==> src/rtl/quad_readout_arbiter_pkg.sv <==
// Shared constants for the quadrant readout path (readout FSMs, arbiter, host unpacker).
package quad_readout_arbiter_pkg;

  localparam int PIX_WORD_W  = 16;
  localparam int N_QUAD      = 4;
  localparam int QUAD_ID_W   = 2;
  localparam int FRAME_WORDS = 1024;
  localparam int WC_W        = 12;
  localparam int FRAME_CNT_W = 16;

  typedef logic [PIX_WORD_W-1:0] pix_word_t;

  // Round-robin index helper: (base + off) wrapped into [0, n).
  function automatic int rr_idx(input int base, input int off, input int n);
    return (base + off) % n;
  endfunction

endpackage

==> src/rtl/quad_readout_arbiter_if.sv <==
// Source-side and host-FIFO-side signals of the quadrant readout arbiter.
interface quad_readout_arbiter_if #(
  parameter int N_SRC = quad_readout_arbiter_pkg::N_QUAD,
  parameter int ID_W  = quad_readout_arbiter_pkg::QUAD_ID_W
);
  import quad_readout_arbiter_pkg::*;

  logic [N_SRC-1:0]            src_wr;
  logic [PIX_WORD_W*N_SRC-1:0] src_data;
  logic                        fifo_full;
  logic                        ovf_clr;
  logic                        fifo_wr;
  pix_word_t                   fifo_din;
  logic [ID_W-1:0]             fifo_src;
  logic [N_SRC-1:0]            ovf;
  logic                        frame_done;
  logic [FRAME_CNT_W-1:0]      frame_cnt;

  modport master (
    output src_wr, src_data, fifo_full, ovf_clr,
    input  fifo_wr, fifo_din, fifo_src, ovf, frame_done, frame_cnt
  );

  modport slave (
    input  src_wr, src_data, fifo_full, ovf_clr,
    output fifo_wr, fifo_din, fifo_src, ovf, frame_done, frame_cnt
  );

endinterface

==> src/rtl/quad_readout_arbiter_src_word_fifo.sv <==
// Small per-source word buffer; pointers carry an extra wrap bit so full and empty differ.
module src_word_fifo import quad_readout_arbiter_pkg::*; #(
  parameter int DEPTH = 4,
  parameter int WIDTH = PIX_WORD_W
) (
  input  logic             clk,
  input  logic             rst,
  input  logic             i_push,
  input  logic             i_pop,
  input  logic [WIDTH-1:0] i_data,
  output logic [WIDTH-1:0] o_data,
  output logic             o_empty,
  output logic             o_full
);

  localparam int AW = (DEPTH > 1) ? $clog2(DEPTH) : 1;

  logic [WIDTH-1:0] r_mem [DEPTH];
  logic [AW:0]      r_wptr;
  logic [AW:0]      r_rptr;
  logic             w_pop_ok;
  logic             w_push_ok;

  assign o_empty   = (r_wptr == r_rptr);
  assign o_full    = (r_wptr[AW] != r_rptr[AW]) && (r_wptr[AW-1:0] == r_rptr[AW-1:0]);
  assign w_pop_ok  = i_pop && !o_empty;
  // A push into a full buffer is still taken when the head leaves in the same cycle.
  assign w_push_ok = i_push && (!o_full || w_pop_ok);
  assign o_data    = r_mem[r_rptr[AW-1:0]];

  // Read/write pointer advance.
  always_ff @(posedge clk or posedge rst) begin
    if (rst) begin
      r_wptr <= '0;
      r_rptr <= '0;
    end else begin
      if (w_push_ok) r_wptr <= r_wptr + 1'b1;
      if (w_pop_ok)  r_rptr <= r_rptr + 1'b1;
    end
  end

  // Storage write; contents are don't-care until the write pointer passes them.
  always_ff @(posedge clk) begin
    if (w_push_ok) r_mem[r_wptr[AW-1:0]] <= i_data;
  end

endmodule

==> src/rtl/quad_readout_arbiter.sv <==
// Merges four quadrant readout streams into the host FIFO with round-robin arbitration,
// sticky per-source overflow flags and a completed-frame counter.
module quad_readout_arbiter import quad_readout_arbiter_pkg::*; #(
  parameter int N_SRC       = N_QUAD,
  parameter int DEPTH       = 4,
  parameter int FRAME_WORDS = quad_readout_arbiter_pkg::FRAME_WORDS
) (
  input logic                   clk,
  input logic                   rst,
  quad_readout_arbiter_if.slave io_bus
);

  localparam int ID_W = (N_SRC > 1) ? $clog2(N_SRC) : 1;

  logic [N_SRC-1:0]       w_empty;
  logic [N_SRC-1:0]       w_full;
  logic [N_SRC-1:0]       w_pop;
  logic [N_SRC-1:0]       w_req;
  logic [N_SRC-1:0]       w_drop;
  pix_word_t              w_head [N_SRC];
  logic [ID_W-1:0]        w_base;
  logic [2*N_SRC-1:0]     w_req_dbl;
  logic [N_SRC-1:0]       w_req_rot;
  logic                   w_gnt_vld;
  logic [ID_W-1:0]        w_gnt_id;
  logic                   w_frame_all;

  logic [ID_W-1:0]        r_last;
  logic [WC_W-1:0]        r_wc [N_SRC];
  logic                   r_fifo_wr;
  pix_word_t              r_fifo_din;
  logic [ID_W-1:0]        r_fifo_src;
  logic [N_SRC-1:0]       r_ovf;
  logic                   r_frame_done;
  logic [FRAME_CNT_W-1:0] r_frame_cnt;

  for (genvar g = 0; g < N_SRC; g++) begin : g_src
    src_word_fifo #(.DEPTH(DEPTH), .WIDTH(PIX_WORD_W)) u_fifo (
      .clk     (clk),
      .rst     (rst),
      .i_push  (io_bus.src_wr[g]),
      .i_pop   (w_pop[g]),
      .i_data  (io_bus.src_data[PIX_WORD_W*g +: PIX_WORD_W]),
      .o_data  (w_head[g]),
      .o_empty (w_empty[g]),
      .o_full  (w_full[g])
    );
  end

  // The host full flag is sampled one cycle ahead of the write, hence the one-slot margin.
  assign w_req  = io_bus.fifo_full ? '0 : ~w_empty;
  assign w_drop = io_bus.src_wr & w_full & ~w_pop;

  // Rotate requests so last+1 sits at bit 0, pick the lowest set bit, rotate the index back.
  always_comb begin
    w_base    = ID_W'(rr_idx(int'(r_last), 1, N_SRC));
    w_req_dbl = {w_req, w_req} >> w_base;
    w_req_rot = w_req_dbl[N_SRC-1:0];
    w_gnt_vld = |w_req_rot;
    w_gnt_id  = '0;
    w_pop     = '0;
    for (int j = N_SRC - 1; j >= 0; j--) begin
      if (w_req_rot[j]) w_gnt_id = ID_W'(rr_idx(int'(w_base), j, N_SRC));
    end
    if (w_gnt_vld) w_pop[w_gnt_id] = 1'b1;
  end

  // A frame is complete once every source has forwarded at least FRAME_WORDS words.
  always_comb begin
    w_frame_all = 1'b1;
    for (int i = 0; i < N_SRC; i++) begin
      if (r_wc[i] < WC_W'(FRAME_WORDS)) w_frame_all = 1'b0;
    end
  end

  // Host write port, priority pointer, overflow flags and frame counter.
  always_ff @(posedge clk or posedge rst) begin
    if (rst) begin
      r_fifo_wr    <= 1'b0;
      r_fifo_din   <= '0;
      r_fifo_src   <= '0;
      r_last       <= ID_W'(N_SRC - 1);
      r_ovf        <= '0;
      r_frame_done <= 1'b0;
      r_frame_cnt  <= '0;
    end else begin
      r_fifo_wr <= w_gnt_vld;
      if (w_gnt_vld) begin
        r_fifo_din <= w_head[w_gnt_id];
        r_fifo_src <= w_gnt_id;
        r_last     <= w_gnt_id;
      end
      r_ovf        <= (r_ovf & ~{N_SRC{io_bus.ovf_clr}}) | w_drop;
      r_frame_done <= w_frame_all;
      if (w_frame_all) r_frame_cnt <= r_frame_cnt + 1'b1;
    end
  end

  // Per-source word counters; surplus words carry into the next frame, saturating at all-ones.
  always_ff @(posedge clk or posedge rst) begin
    if (rst) begin
      for (int i = 0; i < N_SRC; i++) r_wc[i] <= '0;
    end else begin
      for (int i = 0; i < N_SRC; i++) begin
        if (w_frame_all)
          r_wc[i] <= r_wc[i] - WC_W'(FRAME_WORDS) + WC_W'(w_pop[i]);
        else if (w_pop[i] && (r_wc[i] != {WC_W{1'b1}}))
          r_wc[i] <= r_wc[i] + 1'b1;
      end
    end
  end

  assign io_bus.fifo_wr    = r_fifo_wr;
  assign io_bus.fifo_din   = r_fifo_din;
  assign io_bus.fifo_src   = r_fifo_src;
  assign io_bus.ovf        = r_ovf;
  assign io_bus.frame_done = r_frame_done;
  assign io_bus.frame_cnt  = r_frame_cnt;

endmodule

==> src/flat_wrapper.sv <==
// flat-port wrapper written by rule: the top's interface ports become plain ports
module quad_readout_arbiter_flat import quad_readout_arbiter_pkg::*;
#(
  parameter int N_SRC       = N_QUAD,
  parameter int DEPTH       = 4,
  parameter int FRAME_WORDS = quad_readout_arbiter_pkg::FRAME_WORDS
)
  (clk, rst, io_bus_src_wr, io_bus_src_data, io_bus_fifo_full, io_bus_ovf_clr, io_bus_fifo_wr, io_bus_fifo_din, io_bus_fifo_src, io_bus_ovf, io_bus_frame_done, io_bus_frame_cnt);
  quad_readout_arbiter_if #(.N_SRC(N_SRC)) io_bus_i ();
  input logic clk;
  input logic rst;
  input wire logic [$bits(io_bus_i.src_wr)-1:0] io_bus_src_wr;
  input wire logic [$bits(io_bus_i.src_data)-1:0] io_bus_src_data;
  input wire logic [$bits(io_bus_i.fifo_full)-1:0] io_bus_fifo_full;
  input wire logic [$bits(io_bus_i.ovf_clr)-1:0] io_bus_ovf_clr;
  output wire logic [$bits(io_bus_i.fifo_wr)-1:0] io_bus_fifo_wr;
  output wire logic [$bits(io_bus_i.fifo_din)-1:0] io_bus_fifo_din;
  output wire logic [$bits(io_bus_i.fifo_src)-1:0] io_bus_fifo_src;
  output wire logic [$bits(io_bus_i.ovf)-1:0] io_bus_ovf;
  output wire logic [$bits(io_bus_i.frame_done)-1:0] io_bus_frame_done;
  output wire logic [$bits(io_bus_i.frame_cnt)-1:0] io_bus_frame_cnt;
  assign io_bus_i.src_wr = io_bus_src_wr;
  assign io_bus_i.src_data = io_bus_src_data;
  assign io_bus_i.fifo_full = io_bus_fifo_full;
  assign io_bus_i.ovf_clr = io_bus_ovf_clr;
  assign io_bus_fifo_wr = io_bus_i.fifo_wr;
  assign io_bus_fifo_din = io_bus_i.fifo_din;
  assign io_bus_fifo_src = io_bus_i.fifo_src;
  assign io_bus_ovf = io_bus_i.ovf;
  assign io_bus_frame_done = io_bus_i.frame_done;
  assign io_bus_frame_cnt = io_bus_i.frame_cnt;
  quad_readout_arbiter #(.N_SRC(N_SRC), .DEPTH(DEPTH), .FRAME_WORDS(FRAME_WORDS)) u_core (.clk(clk), .rst(rst), .io_bus(io_bus_i));
endmodule
==> config.mk <==
export PLATFORM = ihp-sg13g2
export DESIGN_NAME = quad_readout_arbiter_flat
export DESIGN_NICKNAME = d
export VERILOG_FILES = /design/src/rtl/quad_readout_arbiter_pkg.sv /design/src/rtl/quad_readout_arbiter_if.sv /design/src/rtl/quad_readout_arbiter_src_word_fifo.sv /design/src/rtl/quad_readout_arbiter.sv /design/src/flat_wrapper.sv
export SDC_FILE = /design/constraint.sdc
export NUM_CORES = 1
export LEC_CHECK = 0
export BUFFER_PORTS_ARGS = -buffer_cell sg13g2_buf_2
export CORE_UTILIZATION = 40
export CTS_CLUSTER_SIZE = 8
export DETAILED_ROUTE_END_ITERATION = 16
export HOLD_SLACK_MARGIN = 0.15
export REMOVE_ABC_BUFFERS = 1
export SYNTH_ARGS = -nofsm -noshare
export SYNTH_HDL_FRONTEND = slang
export SYNTH_SLANG_ARGS = --single-unit
==> constraint.sdc <==
create_clock -name clk -period 6.4 [get_ports clk]
set_clock_uncertainty 0.05 [all_clocks]
set_input_delay 1.28 -clock clk [delete_from_list [all_inputs] [get_ports clk]]
set_output_delay 1.28 -clock clk [all_outputs]
set_load 0.05 [all_outputs]
==> ihp-sg13g2_excerpts/config.mk <==
# From ihp-sg13g2/config.mk (excerpt)
# The design's config.mk overrides what is set with ?=.
export DONT_USE_CELLS += \
sg13g2_lgcp_1 \
sg13g2_sighold \
sg13g2_slgcp_1 \
sg13g2_dfrbp_2
export CORE_MARGIN ?= 17.5
export PLACE_DENSITY ?= 0.65
export MIN_ROUTING_LAYER    ?= Metal2
export MAX_ROUTING_LAYER    ?= Metal5
==> ihp-sg13g2_excerpts/tech.lef <==
# From ihp-sg13g2/lef/sg13g2_tech.lef (excerpt)
LAYER Metal1
  TYPE ROUTING ;
  DIRECTION HORIZONTAL ;
  PITCH 0.42 ;
  WIDTH 0.16 ;
END Metal1
LAYER Metal2
  TYPE ROUTING ;
  DIRECTION VERTICAL ;
  PITCH 0.48 ;
  WIDTH 0.20 ;
END Metal2
LAYER Metal3
  TYPE ROUTING ;
  DIRECTION HORIZONTAL ;
  PITCH 0.42 ;
  WIDTH 0.20 ;
END Metal3
LAYER Metal4
  TYPE ROUTING ;
  DIRECTION VERTICAL ;
  PITCH 0.48 ;
  WIDTH 0.20 ;
END Metal4
LAYER Metal5
  TYPE ROUTING ;
  DIRECTION HORIZONTAL ;
  PITCH 0.42 ;
  WIDTH 0.20 ;
END Metal5
# From ihp-sg13g2/lef/sg13g2_stdcell.lef (excerpt)
SITE CoreSite
  CLASS CORE ;
  SIZE 0.48 BY 3.78 ;
END CoreSite
==> ihp-sg13g2_excerpts/setRC.tcl <==
# From ihp-sg13g2/setRC.tcl (excerpt)
# Resistance in kohm and capacitance in pF, per um of wire. Final timing uses extracted values instead.
set_layer_rc -layer Metal2 -resistance 2.53519E-03 -capacitance 1.69121E-04
set_layer_rc -layer Metal3 -resistance 1.54329E-03 -capacitance 1.82832E-04
set_layer_rc -layer Metal4 -resistance 6.31424E-04 -capacitance 1.66454E-04
set_layer_rc -layer Metal5 -resistance 6.84051E-04 -capacitance 8.57431E-05
set_wire_rc -signal -resistance 2.07259E-03 -capacitance 1.73072E-04
set_wire_rc -clock -resistance 2.48603E-03 -capacitance 1.44812E-04
==> ihp-sg13g2_excerpts/cells.lib <==
/* Parts of the Liberty data used for synthesis and timing (excerpt, values as in the source). It
   holds, for a selection of cell families, the type with the most total area after synthesis of run
   1. Some cells of the worst setup path after layout of run 1 are included. Delay tables are given
   for some arcs of that path. Where several tables fit an arc's edges, the slowest sets its delay;
   tables that set no delay on this path are left out. Everything else is left out. */
/* ihp-sg13g2/lib/sg13g2_stdcell_typ_1p20V_25C.lib */
library (sg13g2_stdcell_typ_1p20V_25C) {
  delay_model : table_lookup;
  capacitive_load_unit (1,pf);
  leakage_power_unit : "1pW";
  time_unit : "1ns";
  voltage_unit : "1V";
  input_threshold_pct_fall : 50;
  input_threshold_pct_rise : 50;
  nom_temperature : 25;
  nom_voltage : 1.2;
  output_threshold_pct_fall : 50;
  output_threshold_pct_rise : 50;
  slew_lower_threshold_pct_fall : 20;
  slew_lower_threshold_pct_rise : 20;
  slew_upper_threshold_pct_fall : 80;
  slew_upper_threshold_pct_rise : 80;
  operating_conditions (sg13g2_stdcell_typ_1p20V_25C) {
    process : 1;
    temperature : 25;
    voltage : 1.2;
  }
  lu_table_template (TIMING_DELAY_7x7ds1) {
    variable_1 : input_net_transition;
    variable_2 : total_output_net_capacitance;
  }
  cell (sg13g2_buf_2) {
    area : 9.072;
    pin (X) {
      direction : "output";
      function : "A";
      max_capacitance : 0.6;
      timing () {
        related_pin : "A";
        timing_sense : positive_unate;
        timing_type : combinational;
        cell_fall (TIMING_DELAY_7x7ds1) {
          index_1 ("0.0186, 0.0966, 0.174, 0.3294, 0.6408, 1.263, 2.5074");
          index_2 ("0.001, 0.0468, 0.078, 0.1296, 0.216, 0.36, 0.6");
          values ( \
            "0.0610477, 0.122568, 0.157706, 0.215185, 0.311077, 0.470558, 0.736255", \
            "0.0973287, 0.160149, 0.195372, 0.252816, 0.348678, 0.508213, 0.773823", \
            "0.121182, 0.185907, 0.221283, 0.278717, 0.374545, 0.533945, 0.799671", \
            "0.154834, 0.224317, 0.259635, 0.317004, 0.4127, 0.572011, 0.837483", \
            "0.200369, 0.278554, 0.314848, 0.371552, 0.466412, 0.625818, 0.890958", \
            "0.25536, 0.348347, 0.386094, 0.442896, 0.537948, 0.696205, 0.961124", \
            "0.323575, 0.436744, 0.478766, 0.539276, 0.635419, 0.794093, 1.05872" \
          );
        }
      }
    }
    pin (A) {
      direction : "input";
      capacitance : 0.00261926;
    }
  }
  cell (sg13g2_buf_8) {
    area : 23.5872;
    cell_leakage_power : 692.69;
    pin (X) {
      direction : "output";
      function : "A";
      max_capacitance : 2.4;
    }
    pin (A) {
      direction : "input";
      capacitance : 0.00856578;
    }
  }
  cell (sg13g2_dfrbpq_1) {
    area : 48.9888;
    cell_leakage_power : 510.516;
    pin (Q) {
      direction : "output";
      function : "IQ";
      max_capacitance : 0.3;
    }
    pin (CLK) {
      direction : "input";
      capacitance : 0.00276968;
    }
    pin (D) {
      direction : "input";
      capacitance : 0.00141962;
    }
    pin (RESET_B) {
      direction : "input";
      capacitance : 0.00508666;
    }
    ff (IQ,IQN) {
      clear : "RESET_B'";
      clocked_on : "CLK";
      next_state : "D";
    }
  }
  cell (sg13g2_mux2_1) {
    area : 18.144;
    cell_leakage_power : 246.339;
    pin (X) {
      direction : "output";
      function : "(!S*A0)+(S*A1)";
      max_capacitance : 0.3;
      timing () {
        related_pin : "S";
        timing_sense : negative_unate;
        timing_type : combinational;
        when : "(A0 * !A1)";
        cell_rise (TIMING_DELAY_7x7ds1) {
          index_1 ("0.0186, 0.0966, 0.174, 0.3294, 0.6408, 1.263, 2.5074");
          index_2 ("0.001, 0.0234, 0.039, 0.0648, 0.108, 0.18, 0.3");
          values ( \
            "0.115562, 0.184804, 0.228487, 0.300162, 0.420002, 0.619189, 0.950864", \
            "0.148863, 0.218209, 0.261906, 0.333675, 0.453421, 0.652689, 0.984593", \
            "0.169573, 0.238893, 0.282511, 0.354227, 0.473924, 0.673092, 1.00505", \
            "0.198968, 0.268352, 0.312032, 0.383808, 0.503451, 0.702602, 1.03451", \
            "0.239616, 0.309238, 0.352924, 0.424786, 0.544443, 0.743686, 1.07545", \
            "0.291374, 0.361519, 0.405289, 0.477068, 0.596893, 0.796155, 1.12786", \
            "0.354329, 0.426147, 0.46997, 0.541779, 0.661602, 0.861093, 1.19323" \
          );
        }
      }
    }
    pin (A0) {
      direction : "input";
      capacitance : 0.00278055;
    }
    pin (A1) {
      direction : "input";
      capacitance : 0.00288461;
    }
    pin (S) {
      direction : "input";
      capacitance : 0.00505031;
    }
  }
  cell (sg13g2_xnor2_1) {
    area : 14.5152;
    cell_leakage_power : 194.767;
    pin (Y) {
      direction : "output";
      function : "!(A^B)";
      max_capacitance : 0.3;
    }
    pin (A) {
      direction : "input";
      capacitance : 0.00562179;
    }
    pin (B) {
      direction : "input";
      capacitance : 0.00508831;
    }
  }
}
; ---- After elaboration in Yosys (flattened, before gate mapping)
; Memories as Yosys holds them, arrays and structs flattened.
; Cells that the tools add are included.
[classes]
add_sub_neg = 25
magnitude_cmp = 7
n_eq_ne = 16
shifts = 1
n_mux = 31
bitwise_logic = 8
n_reduce_logical = 34
[op_table]
columns = op, n
row1 = $mux 12, 8
row2 = $add 12x1->12, 4
row3 = $add 12x1->12 const B, 4
row4 = $lt 12x11->1 const B, 4
row5 = $ne 12x12->1 const B, 4
row6 = $sub 12x11->12 const B, 4
row7 = $bmux 16 s2, 1
row8 = $mux 16, 2
row9 = $add 3x1->3 const B, 8
row10 = $logic_and 1x1->1, 17
row11 = $add 16x1->16 const B, 1
row12 = $mux 1, 13
row13 = $and 4x4->4, 3
row14 = $eq 3x3->1, 4
row15 = $not 4->4, 3
row16 = $eq 2x2->1, 4
row17 = $logic_not 1->1, 8
row18 = $mux 2, 4
row19 = $mux 4, 2
row20 = $reduce_bool 2->1, 4
row21 = $shr 8x2->4, 1
row22 = $add 2x1->2 const B, 2
row23 = $add 2x2->2 const B, 2
row24 = $logic_or 1x1->1, 4
row25 = 8 further kinds, 11
[totals]
reg_bits = 114
ramBits = 256
elab_cells = 145
memories = 4
[mem_list]
columns = name, words, width, rd, rd_clocked_by_memory_dff, wr, line
row1 = u_core.g_src[0].u_fifo.r_mem, 4, 16, 1, 0, 1, quad_readout_arbiter_src_word_fifo.sv:18  ; logic [WIDTH-1:0] r_mem [DEPTH];
row2 = u_core.g_src[1].u_fifo.r_mem, 4, 16, 1, 0, 1, quad_readout_arbiter_src_word_fifo.sv:18
row3 = u_core.g_src[2].u_fifo.r_mem, 4, 16, 1, 0, 1, quad_readout_arbiter_src_word_fifo.sv:18
row4 = u_core.g_src[3].u_fifo.r_mem, 4, 16, 1, 0, 1, quad_readout_arbiter_src_word_fifo.sv:18

; ---- Depth between registers and ports, before layout
; Gate-level depths: netlist of run 1.
[depth]
depth_word = 18
ltp_mapped = 15

; ---- By module
; A second synthesis of run 1 with hierarchy kept.
[unflattened]
hier_cells = 1279
hier_area_um2 = 31998.0
[by_module_without_submodules]
columns = mod, instances, cells_per_inst, area_each_um2, seq_area_each_um2
row1 = src_word_fifo, 4, 189, 5780.7, 3429.2
row2 = quad_readout_arbiter, 1, 523, 8875.3, 4409.0

; ---- Least setup slack after synthesis of run 1
; No wires, ideal clock.
[synth_timing]
kind = input -> register
start = input port io_bus_fifo_full
end = memory u_core.g_src[2].u_fifo.r_mem[3][10] (netlist name)
setup_ps = 118
arrival_ps = 2420
required_ps = 6232
slack_ps = 3812
path_stages = 12
path_cell_list = inv_1 nand4_1 a221oi_1 a21o_1 or2_1 buf_8 a21o_1 buf_8 nand4_1 buf_4 buf_8 mux2_1
[synth_between]
elab_chain_cells = 16
[synth_lines]
columns = item, line
row1 = "start, declared", flat_wrapper.sv:14  ; input wire logic [$bits(io_bus_i.fifo_full)-1:0] io_bus_fifo_full;
row2 = $mux 4 *, quad_readout_arbiter.sv:51  ; assign w_req = io_bus.fifo_full ? '0 : ~w_empty;
row3 = $shr 8x2->4 *, quad_readout_arbiter.sv:57  ; w_req_dbl = {w_req, w_req} >> w_base;
row4 = $mux 2 (4 in a row), quad_readout_arbiter.sv:63  ; if (w_req_rot[j]) w_gnt_id = ID_W'(rr_idx(int'(w_base), j, N_SRC));
row5 = $lt 2x3->1 (not written as such) or $ge 2x1->1 (tied branches), quad_readout_arbiter.sv:65  ; if (w_gnt_vld) w_pop[w_gnt_id] = 1'b1;
row6 = $logic_and 1x1->1 (not written as such), quad_readout_arbiter.sv:65
row7 = $mux 1 (not written as such), quad_readout_arbiter.sv:65
row8 = $demux 1 s2, quad_readout_arbiter.sv:65
row9 = $mux 4 *, quad_readout_arbiter.sv:65
row10 = $logic_and 1x1->1 *, quad_readout_arbiter_src_word_fifo.sv:26  ; assign w_pop_ok = i_pop && !o_empty;
row11 = $logic_or 1x1->1 *, quad_readout_arbiter_src_word_fifo.sv:28  ; assign w_push_ok = i_push && (!o_full || w_pop_ok);
row12 = $logic_and 1x1->1 *, quad_readout_arbiter_src_word_fifo.sv:28
row13 = $mux 1 *, quad_readout_arbiter_src_word_fifo.sv:44  ; if (w_push_ok) r_mem[r_wptr[AW-1:0]] <= i_data;
row14 = $mux 1 (not written as such) *, quad_readout_arbiter_src_word_fifo.sv:44
row15 = "end, declared", quad_readout_arbiter_src_word_fifo.sv:18
; Mark *: on every way between the ends. The rest lies on a longest branch, timed or not.

; ---- Final worst setup path of run 1
[layout_timing]
start = input port io_bus_fifo_full
end = memory u_core.g_src[2].u_fifo.r_mem[2][4] (netlist name)
; The elaborated chain is that of the path after synthesis.

; ---- The excerpt's cells in the synthesized netlist of run 1
[synth_cells_by_type]
columns = cell_type, n, area_um2
row1 = dfrbpq_1, 370, 18125.9
row2 = mux2_1, 290, 5261.8
row3 = xnor2_1, 74, 1074.1
row4 = buf_8, 18, 424.6
row5 = buf_2, 21, 190.5
row6 = types not in the excerpt (29), 475, 6075.4
row7 = all cells, 1248, 31152.2

; ---- Cell delays on the worst setup path of the routed design of run 1
; Extracted parasitics: loads include the wires, and delays are computed at the effective capacitance, not at the whole load.
[layout_path_start]
kind = input -> register
port_arrival_ns = 1.2800
[layout_arcs]
columns = cell_type, arc, edge_in_out, input_wire_delay_ns, input_slew_ns, fanout, output_load_pF, arc_delay_ns, t_out_ns
row1 = buf_2, A to X, fall to fall, 0.0000, 0.0001, 6, 0.0413, 0.1048, 1.3848
row2 = inv_1, A to Y, fall to rise, 0.0022, 0.0756, 1, 0.0046, 0.0476, 1.4346
row3 = nand4_1, A to Y, rise to fall, 0.0000, 0.0369, 1, 0.0040, 0.0878, 1.5224
row4 = a221oi_1, C1 to Y, fall to rise, 0.0000, 0.0918, 1, 0.0070, 0.1333, 1.6558
row5 = a21o_1, B1 to X, rise to rise, 0.0001, 0.1556, 4, 0.0226, 0.1700, 1.8260
row6 = or2_1, B to X, rise to rise, 0.0005, 0.1034, 6, 0.0261, 0.1618, 1.9883
row7 = buf_1, A to X, rise to rise, 0.0001, 0.1134, 8, 0.0416, 0.2038, 2.1922
row8 = a21o_1, A1 to X, rise to rise, 0.0015, 0.1745, 7, 0.0310, 0.2353, 2.4290
row9 = nand4_1, D to Y, rise to fall, 0.0004, 0.1347, 6, 0.0392, 0.4259, 2.8553
row10 = buf_1, A to X, fall to fall, 0.0007, 0.4457, 6, 0.0366, 0.2399, 3.0959
row11 = buf_1, A to X, fall to fall, 0.0005, 0.1222, 6, 0.0413, 0.1886, 3.2850
row12 = mux2_1, S to X, fall to rise, 0.0011, 0.1332, 1, 0.0030, 0.1647, 3.4507
[layout_path_end]
arrival_ns = 3.4508
required_ns = 6.5000
slack_ns = 3.0492

==> results of run 1 <==
==> flip-flops by register name, summed over array words and instances (netlist names) <==
signal                      count
u_core.r_wc                    48
u_core.io_bus.frame_cnt        16
u_core.io_bus.frame_done        1
u_core.io_bus.ovf               4
u_core.io_bus.fifo_wr           1
u_core.r_last                   2
u_core.io_bus.fifo_src          2
u_core.io_bus.fifo_din         16
u_core.g_src.u_fifo.r_rptr     12
u_core.g_src.u_fifo.r_wptr     12
u_core.g_src.u_fifo.r_mem     256
==> kinds of logic after synthesis <==
kind of cell | count (synthesis)
AO/OA/AOI/OAI | 95
XOR/XNOR | 94
buffers and inverters | 158
flip-flops | 370
multiplexers | 346
other | 1
AND/OR/NAND/NOR | 184
==> metrics by stage <==
| stage | power, W | hold slack (ns) | area (µm²) | utilization (%) | std cells |
|---|---|---|---|---|---|
| detailed placement | 0.007792 | 0.2190 | 33550 | 43.67 | 1612 |
| floorplan | 0.007009 | 0.2045 | 31870 | - | 1409 |
| finish | 0.009728 | 0.2258 | 36180 | 47.09 | 1670 |
| global route | 0.01016 | 0.2447 | 36180 | 47.09 | 1670 |
| CTS | 0.009799 | 0.2294 | 36180 | 47.09 | 1670 |
| global placement | 0.007735 | 0.2157 | 33550 | 43.67 | 1612 |
==> routing by layer <==
metal | GRT usage (%) | vias to the layer above | wire length, µm
Metal2 | 17.49 | 4692 | 29150
Metal3 | 11.40 | 110 | 23860
Metal4 | 0.1988 | 0 | 1010
Metal1 | - | 5409 | -
Metal5 | 0 | - | 0
==> final cells by class <==
cell class	instances	area [µm²]
Fill cell	4184	40640
Tie cell	256	1858
Sequential cell	370	18130
Timing Repair Buffer	203	1675
Multi-Input combinational cell	719	11540
Inverter	64	348.4
Clock buffer	58	2631
==> synthesized netlist by cell type (all sizes together) <==
cell	instances
or4	1
a21oi	10
nor2	35
o21ai	32
or2	3
mux4	56
nand4	25
mux2	290
xor2	20
and2	4
nand2b	8
buf	94
inv	64
a221oi	15
or3	1
nand3	32
dfrbpq	370
nor3	19
and3	8
tiehi	1
nand3b	4
nor4	5
nor2b	3
xnor2	74
nand2	27
a21o	10
a22oi	28
and4	9
==> power breakdown <==
group | switching [W] | total, W | internal (W)
sequential | 0.000425 | 0.00500 | 0.00458
combinational | 0.00125 | 0.00274 | 0.00149
clock | 0.000668 | 0.00199 | 0.00132
total | 0.00234 | 0.00973 | 0.00738
==> worst max-delay path, cell delays in order <==
cell and delay, ns:
buf_2 0.10, inv_1 0.05, nand4_1 0.09, a221oi_1 0.13, a21o_1 0.17, or2_1 0.16
buf_1 0.20, a21o_1 0.24, nand4_1 0.43, buf_1 0.24, buf_1 0.19, mux2_1 0.16
==> cells in the final DEF (no fill, tap or decap), drive strengths merged, types with 8 or more instances in the layout <==
master,synthesis,routed
dfrbpq,370,370
mux2,290,290
buf,94,261
tiehi,1,256
xnor2,74,74
inv,64,64
mux4,56,56
nor2,35,35
nand3,32,32
o21ai,32,32
a22oi,28,28
nand2,27,27
nand4,25,25
xor2,20,20
nor3,19,19
a221oi,15,15
a21oi,10,10
a21o,10,10
and4,9,9
nand2b,8,8
and3,8,8
==> how the worst max path moves through the flow <==
stage	to	startpoint	slack [ns]
6_report	u_core.g_src[2].u_fifo.r_mem[2][4]	io_bus_fifo_full	3.05
3_3_place_gp	u_core.g_src[2].u_fifo.r_mem[2][5]	io_bus_fifo_full	2.89
2_1_floorplan	u_core.g_src[2].u_fifo.r_mem[3][0]	io_bus_fifo_full	2.87
4_1_cts	u_core.g_src[2].u_fifo.r_mem[2][4]	io_bus_fifo_full	3.09
3_5_place_dp	u_core.g_src[2].u_fifo.r_mem[2][15]	io_bus_fifo_full	2.79
5_1_grt	u_core.g_src[2].u_fifo.r_mem[2][4]	io_bus_fifo_full	2.95
==> results.toml, run 1 <==
[cells_and_area]
diodes = 0
area_growth_pct = 16.13
layout.nets = 1742
drive_above_1_share_pct = 10.42

[logic_synthesis]
yosysTopAreaCellShare_pct = 58.18
synth_compound_area_share_pct = 3.311
ys_seq_area_share_pct = 58.18
synth_area_leaders = "dfrbpq_1 58%, mux2_1 17%, mux4_1 6.8%"
syn_area_mm2 = 0.03115
synth_xor_xnor_area_share_pct = 4.380
ys_ff_latch = 370
synth_comb_area_leader = "multiplexers"
synth_simple_gate_area_share_pct = 5.615
yosys-mux-area-fraction_pct = 23.74
ys_types = 34
synthesis.instances = 1248
synth_top_area_cell = "dfrbpq_1"
yosys_warnings = 1
postSynthAreaPerCell_um2 = 24.96

[floorplan]
tap_cells = 0
die_w_um = 314.1
num_io_pins = 112
coreArea_mm2 = 0.07682
rows = 73
die_area_mm2 = 0.09864
die-height_um = 314.1
start_util_pct = 40.55

[sta]
rsz0062_at_grt = "no"
tightest_slew_ns = 0.6263
max_freq_ghz = 0.2984
fin_crit_ns = 3.351
layout_setup_ws_ns = 3.049
finalHoldViolCount = 0
setup_tns_ns = 0
fanout_violations = 0
min_period_over_period_pct = 52.36
relSlewSlack_pct = 75.02
setup_viol = 0
slew_viol_final = 0

[worst_setup_path]
r2r_cells = 11
cp-end-kind = "flop"
critPathArrivalTime_ns = 3.45
crit_type = "input port to flop"
cp.required_ns = 6.50
path_max_fanout = 8
reg2reg_from = "u_core.g_src[1].u_fifo.r_rptr[0]"
r2r_end = "u_core.g_src[2].u_fifo.r_mem[2][4]"
start_kind = "input port"
reg2reg_slack_ns = 3.27

[job]
max_cap_violations = 0

[route]
drtAntennaViolNets = 0
dr.pass1.iters = 4
vias = 10211
vias_per_cell = 6.114
routed_wl_um = 54010
drc = 0
drtIter0Drc = 369
wire_per_inst_um = 32.34

[cts]
post_cts_resized = 0
tritoncts = "done"
postCtsSetupRepairBufs = 0
htreeDepth = 3
cts_num_sinks = 370
hold_buffers = 0
clkSlewWorstSetupHoldPaths_ns = 0.02
cts_root_buffer = "buf_16"
cts_buffer_depth = 3
cts_buffers = 56
clk_latency_ns = 0.27

[placement]
dp_slack_ns = 2.786
io_buffers = 111
gp_congestion = 0.4797
dp_hpwl_um = 41760

[global_route]
overflow = 0
grt_max_degree = 9
antenna_found_initial = 0
grt_pass1_vias = 11150
grt_pass1_wl_um = 81790
grt_usage_pct = 7.128

[worst_hold_path]
hold_path.class = "flop to flop"
worstHoldStart = "u_core.r_wc[21]"
min_to = "u_core.r_wc[21]"
holdPathStages = 1

[power_and_ir_drop]
p_leak_nw = 2799
ir_drop_mv = 2.520
power_density_mw_per_mm2 = 268.9

[outcome]
status = "complete, no violations"
No activity file was read; power rests on OpenSTA's default activity.
==> run 2: changes to the inputs <==
- clock period: 6.4 -> 3.1 ns (I/O delays scaled with it)
==> run 2 against run 1 <==
- wire length is 0.69% higher
- register-to-register slack worse by 2.9 ns
- sequential share of layout area is 0.075 points lower
- final cell count is 0.42% higher
- sequential power is 110% higher
- global-route usage is 0.059 points higher
- first-iteration DRC count is 12% higher
- total power is 110% higher
- final area is 0.15% higher
- hold slack worse by 0.0029 ns
- core utilization is 0.071 points higher
- critical path type is now flop to flop
- largest cell class unchanged
==> results.toml, run 2 (synthesis results as in run 1) <==
[outcome]
status = "complete, no violations"

[sta]
finalHoldViolCount = 0
tightest_slew_ns = 0.4180
max_freq_ghz = 0.3678
setup_tns_ns = 0
min_period_over_period_pct = 87.72
relSlewSlack_pct = 83.33
fin_crit_ns = 2.719
slew_viol_final = 0
fanout_violations = 0
rsz0062_at_grt = "no"
setup_viol = 0

[global_route]
grt_usage_pct = 7.187
grt_max_degree = 9
antenna_found_initial = 0
grt_pass1_wl_um = 81640
grt_pass1_vias = 11158
overflow = 0

[cells_and_area]
largest_reg_flops = 256
final_cell_mix = "370 x dfrbpq_1, 290 x mux2_1, 256 x tiehi"
utilization_pct = 47.17
layout.nets = 1749
diodes = 0
drive_above_1_share_pct = 10.49
area_growth_pct = 16.31
final_common_cell = "dfrbpq_1"
instances_no_fill = 1677

[power_and_ir_drop]
p_comb_share_pct = 28.3
p_int_w = 0.01525
seq_power_share_pct = 51.3
swShare_pct = 24.25
p_leak_nw = 2793
p_clk_share_pct = 20.4
power_density_mw_per_mm2 = 555.8
power_switching_w = 0.004885
ir_drop_mv = 5.532

[floorplan]
num_io_pins = 112
die_area_mm2 = 0.09864
die-height_um = 314.1
tap_cells = 0
rows = 73
start_util_pct = 40.55
coreArea_mm2 = 0.07682
die_w_um = 314.1

[cts]
htreeDepth = 3
post_cts_resized = 0
cts_root_buffer = "buf_16"
clk_latency_ns = 0.27
clkSlewWorstSetupHoldPaths_ns = 0.03
postCtsSetupRepairBufs = 0
tritoncts = "done"
cts_num_sinks = 370
cts_buffers = 56
hold_buffers = 0
cts_buffer_depth = 3

[route]
dr.pass1.iters = 5
vias = 10304
routed_wl_um = 54390
wire_per_inst_um = 32.43
drc = 0
vias_per_cell = 6.144
drtAntennaViolNets = 0
drtIter0Drc = 414

[worst_hold_path]
hold_path.class = "flop to flop"

[worst_setup_path]
reg2reg_from = "u_core.g_src[1].u_fifo.r_rptr[1]"
cp_slowest_cell = "nand4_1"
cpPeakStageDelay_ns = 0.34
r2r_end = "u_core.g_src[3].u_fifo.r_mem[1][3]"
cp_common_cell = "buf_1"
cp-startpoint = "u_core.g_src[1].u_fifo.r_rptr[1]"
cp.required_ns = 3.20
path_max_fanout = 8
reg2reg_slack_ns = 0.38
path_cells = "xnor2_1 -> and3_1 -> a21oi_1 -> a221oi_1 -> or2_1 -> buf_1 -> a21o_2 -> nand4_1 -> buf_1 -> mux2_1"
crit_type = "flop to flop"
endpoint = "u_core.g_src[3].u_fifo.r_mem[1][3]"
start_kind = "flop"
critPathArrivalTime_ns = 2.82
cp-end-kind = "flop"
r2r_cells = 10

[placement]
dpl.cell_count = 1619
gp_congestion = 0.4816
io_buffers = 111
dp_hpwl_um = 42360

[job]
max_cap_violations = 0
## run 2: cell types whose count changed in the layout (fill, tap and decap cells not counted), sizes merged
cell  before  now
buf      261  268
## run 2: metrics by stage
step                      cell area (µm²)  hold slack (ns)  total power [W]  setup WS, ns
after floorplan                     31870           0.2045          0.01447       -0.3262
after global placement              33600           0.2161          0.01601        0.5016
after detailed placement            33600           0.2202          0.01612        0.4499
after CTS                           36230           0.2269          0.02027        0.4103
after global routing                36230           0.2356          0.02102        0.1763
final                               36230           0.2229          0.02014        0.3808
## run 2: cell type report
| class | instances | area [µm²] |
|---|---|---|
| tie | 256 | 1858 |
| multi-input combinational | 719 | 11540 |
| fill | 4199 | 40590 |
| inverter | 64 | 348.4 |
| clock buffer | 58 | 2631 |
| sequential | 370 | 18130 |
| timing repair buffer | 210 | 1729 |
## run 2: routing by layer
layer | vias to the layer above | global-route usage (%) | wire [µm]
Metal3 | 137 | 11.94 | 24660
Metal5 | - | 0 | 0
Metal1 | 5421 | - | -
Metal2 | 4746 | 17.18 | 28840
Metal4 | 0 | 0.08643 | 889
## run 2: critical path, delay by kind of cell (launching register included)
family	cells	cell delay, ns
buf+inv	2	0.40
xor+xnor	1	0.23
flops	1	0.31
compound gates	3	0.58
simple gates	3	0.85
mux	1	0.17
## run 2: how the worst min path moves through the flow
| stage | cells past startpoint | startpoint | slack, ns | to |
|---|---|---|---|---|
| 2_1_floorplan | 1 | u_core.r_wc[15] | 0.20 | u_core.r_wc[15] |
| 3_3_place_gp | 1 | u_core.r_wc[15] | 0.22 | u_core.r_wc[15] |
| 3_5_place_dp | 1 | u_core.r_wc[18] | 0.22 | u_core.r_wc[18] |
| 4_1_cts | 1 | u_core.r_wc[18] | 0.23 | u_core.r_wc[18] |
| 5_1_grt | 1 | u_core.r_wc[21] | 0.24 | u_core.r_wc[21] |
| 6_report | 1 | u_core.r_wc[15] | 0.22 | u_core.r_wc[15] |
## run 2: power groups by stage
stage / Sequential (W) / Combinational [W] / Clock, W
6_report: 0.0103 / 0.00570 / 0.00411
3_3_place_gp: 0.0103 / 0.00567 / 0
5_1_grt: 0.0105 / 0.00618 / 0.00431
4_1_cts: 0.0104 / 0.00576 / 0.00415
2_1_floorplan: 0.0104 / 0.00402 / 0
3_5_place_dp: 0.0104 / 0.00573 / 0
==> run 3: changes to the inputs <==
- BUFFER_PORTS_ARGS: -buffer_cell sg13g2_buf_2 -> default
- CELL_PAD_IN_SITES_DETAIL_PLACEMENT: default -> 1
- CELL_PAD_IN_SITES_GLOBAL_PLACEMENT: default -> 1
- DONT_BUFFER_PORTS: default -> 1
- PLACE_DENSITY_LB_ADDON: default -> 0.1
==> run 3 against run 2 <==
- first-iteration DRC count shrank 22%
- combinational power shrank 5.4%
- sequential cell count is the same
- global-route usage up 0.59 points
- wire length up 6.8%
- total power is essentially flat
- highest routed layer unchanged
- register-to-register slack better by 0.06 ns
- non-clock buffer count fell by 109
- count of clock-buffer cells in the layout unchanged
- via count down 4.2%
- critical path depth is 1 higher
- core utilization down 1.3 points
- critical path type unchanged
==> results.toml, run 3 (synthesis results as in run 1) <==
[sta]
fin_crit_ns = 2.663
setup_viol = 0
min_period_over_period_pct = 85.92
slew_viol_final = 0
relSlewSlack_pct = 81.01
finalHoldViolCount = 0
max_freq_ghz = 0.3755
tightest_slew_ns = 0.4761
whs_ns = 0.2227
fanout_violations = 0
rsz0062_at_grt = "no"

[global_route]
grt_usage_pct = 7.777
grt_max_degree = 9
grt_pass1_vias = 11136
grt_pass1_wl_um = 86920
antenna_found_initial = 0
overflow = 0

[cells_and_area]
diodes = 0
register_area_mm2 = 0.01813
instances_no_fill = 1568
nFillCells = 4647
design_area_mm2 = 0.03525
largest_reg_flops = 256
final_common_cell = "dfrbpq_1"
layout.nets = 1640
drive_above_1_share_pct = 4.401
final_cell_mix = "370 x dfrbpq_1, 290 x mux2_1, 256 x tiehi"
utilization_pct = 45.89
area_growth_pct = 13.16
multi_input_area_mm2 = 0.01154

[route]
drc = 0
vias = 9873
wl_metal3_um = 26530
routed_wl_um = 58110
top_layer = "Metal4"
drtIter0Drc = 322
routedLengthmetal2_um = 30990
wire_per_inst_um = 37.06
vias_per_cell = 6.297
drtAntennaViolNets = 0
wl_metal4_um = 585
dr.pass1.iters = 4

[placement]
gp_congestion = 0.4701
dp_hpwl_um = 44690
io_buffers = 0
dpl.cell_count = 1510
placed_cell_area_mm2 = 0.03262

[power_and_ir_drop]
power_density_mw_per_mm2 = 570.9
swShare_pct = 24.60
p_clk_share_pct = 20.6
ir_drop_mv = 5.266
p_leak_nw = 2720
p_comb_share_pct = 26.8
power_switching_w = 0.004950
fin_total_pwr_w = 0.02013
seq_power_share_pct = 52.6
p_int_w = 0.01517

[worst_setup_path]
path_delay_family = "buffers and inverters"
cp_common_cell = "buf_1"
critPathArrivalTime_ns = 2.77
cpPeakStageDelay_ns = 0.37
path_cells = "xnor2_1 -> and3_1 -> a21o_1 -> a221oi_1 -> nand2_1 -> buf_1 -> buf_1 -> buf_1 -> mux2_1 -> a22oi_1 -> o21ai_1"
cp_slowest_cell = "nand2_1"
cp.required_ns = 3.20
reg2reg_from = "u_core.g_src[1].u_fifo.r_rptr[0]"
start_kind = "flop"
r2r_end = "u_core.io_bus.fifo_din[3]"
crit_type = "flop to flop"
cp_num_buf_inv = 3
reg2reg_slack_ns = 0.44
cp-end-kind = "flop"
path_max_fanout = 8
r2r_cells = 11

[outcome]
status = "complete, no violations"

[cts]
clk_latency_ns = 0.28
cts_num_sinks = 370
cts_root_buffer = "buf_16"
hold_buffers = 0
postCtsSetupRepairBufs = 0
cts_buffers = 56
post_cts_resized = 0
htreeDepth = 3
clkSlewWorstSetupHoldPaths_ns = 0.02
cts_buffer_depth = 3
tritoncts = "done"

[worst_hold_path]
min_to = "u_core.r_wc[21]"
worstHoldStart = "u_core.r_wc[21]"
holdPathStages = 1
hold_path.class = "flop to flop"

[floorplan]
tap_cells = 0
die_area_mm2 = 0.09864
die_w_um = 314.1
coreArea_mm2 = 0.07682
die-height_um = 314.1
rows = 73
num_io_pins = 112
start_util_pct = 40.55

[job]
max_cap_violations = 0
## run 3: cell types whose count changed in the layout (fill, tap and decap cells not counted)
cell | previous run | this run
buf_1 | 97 | 95
buf_2 | 113 | 5
buf_4 | 0 | 1
## run 3: per-stage QoR
stage / TNS [ns] / worst slack (ns)
CTS: 0 / 0.4174
global placement: 0 / 0.4897
detailed placement: 0 / 0.4265
floorplan: -38.79 / -0.3262
global route: 0 / 0.2339
finish: 0 / 0.4366
## run 3: worst register-to-register path: stages, from the launching register on
cell and delay, ns:
dfrbpq_1 0.35, xnor2_1 0.21, and3_1 0.17, a21o_1 0.13, a221oi_1 0.27, nand2_1 0.37
buf_1 0.21, buf_1 0.22, buf_1 0.22, mux2_1 0.19, a22oi_1 0.10, o21ai_1 0.05
## run 3: power by group through the flow
| stage | Combinational, W | Clock, W | Sequential [W] |
|---|---|---|---|
| finish | 0.00539 | 0.00414 | 0.0106 |
| global route | 0.00590 | 0.00438 | 0.0108 |
| CTS | 0.00550 | 0.00420 | 0.0106 |
| detailed placement | 0.00546 | 0 | 0.0107 |
| global placement | 0.00540 | 0 | 0.0107 |
| floorplan | 0.00402 | 0 | 0.0104 |
## run 3: final cells by class
cell class / instances / area share, %
multi-input cells: 719 / 32.74
inverters: 64 / 0.9882
flip-flops and latches: 370 / 51.42
repair buffers: 101 / 2.126
tie cells: 256 / 5.270
clock buffers: 58 / 7.463
## run 3: worst max-delay path by stage
stage / from / endpoint / slack (ns) / cells after the start
2_1_floorplan: u_core.g_src[1].u_fifo.r_rptr[0] / u_core.g_src[2].u_fifo.r_mem[3][0] / -0.33 / 8
6_report: u_core.g_src[1].u_fifo.r_rptr[0] / u_core.io_bus.fifo_din[3] / 0.44 / 11
3_5_place_dp: u_core.g_src[1].u_fifo.r_rptr[0] / u_core.io_bus.fifo_din[5] / 0.43 / 11
3_3_place_gp: u_core.g_src[3].u_fifo.r_rptr[1] / u_core.g_src[1].u_fifo.r_mem[1][13] / 0.49 / 9
4_1_cts: u_core.g_src[1].u_fifo.r_rptr[0] / u_core.io_bus.fifo_din[12] / 0.42 / 11
5_1_grt: u_core.g_src[2].u_fifo.r_rptr[1] / u_core.io_bus.fifo_din[5] / 0.23 / 11
## run 3: routing by layer
metal	track usage, %	vias to the layer above
Metal5	0	-
Metal4	0	0
Metal3	12.70	44
Metal2	18.96	4609
Metal1	-	5220
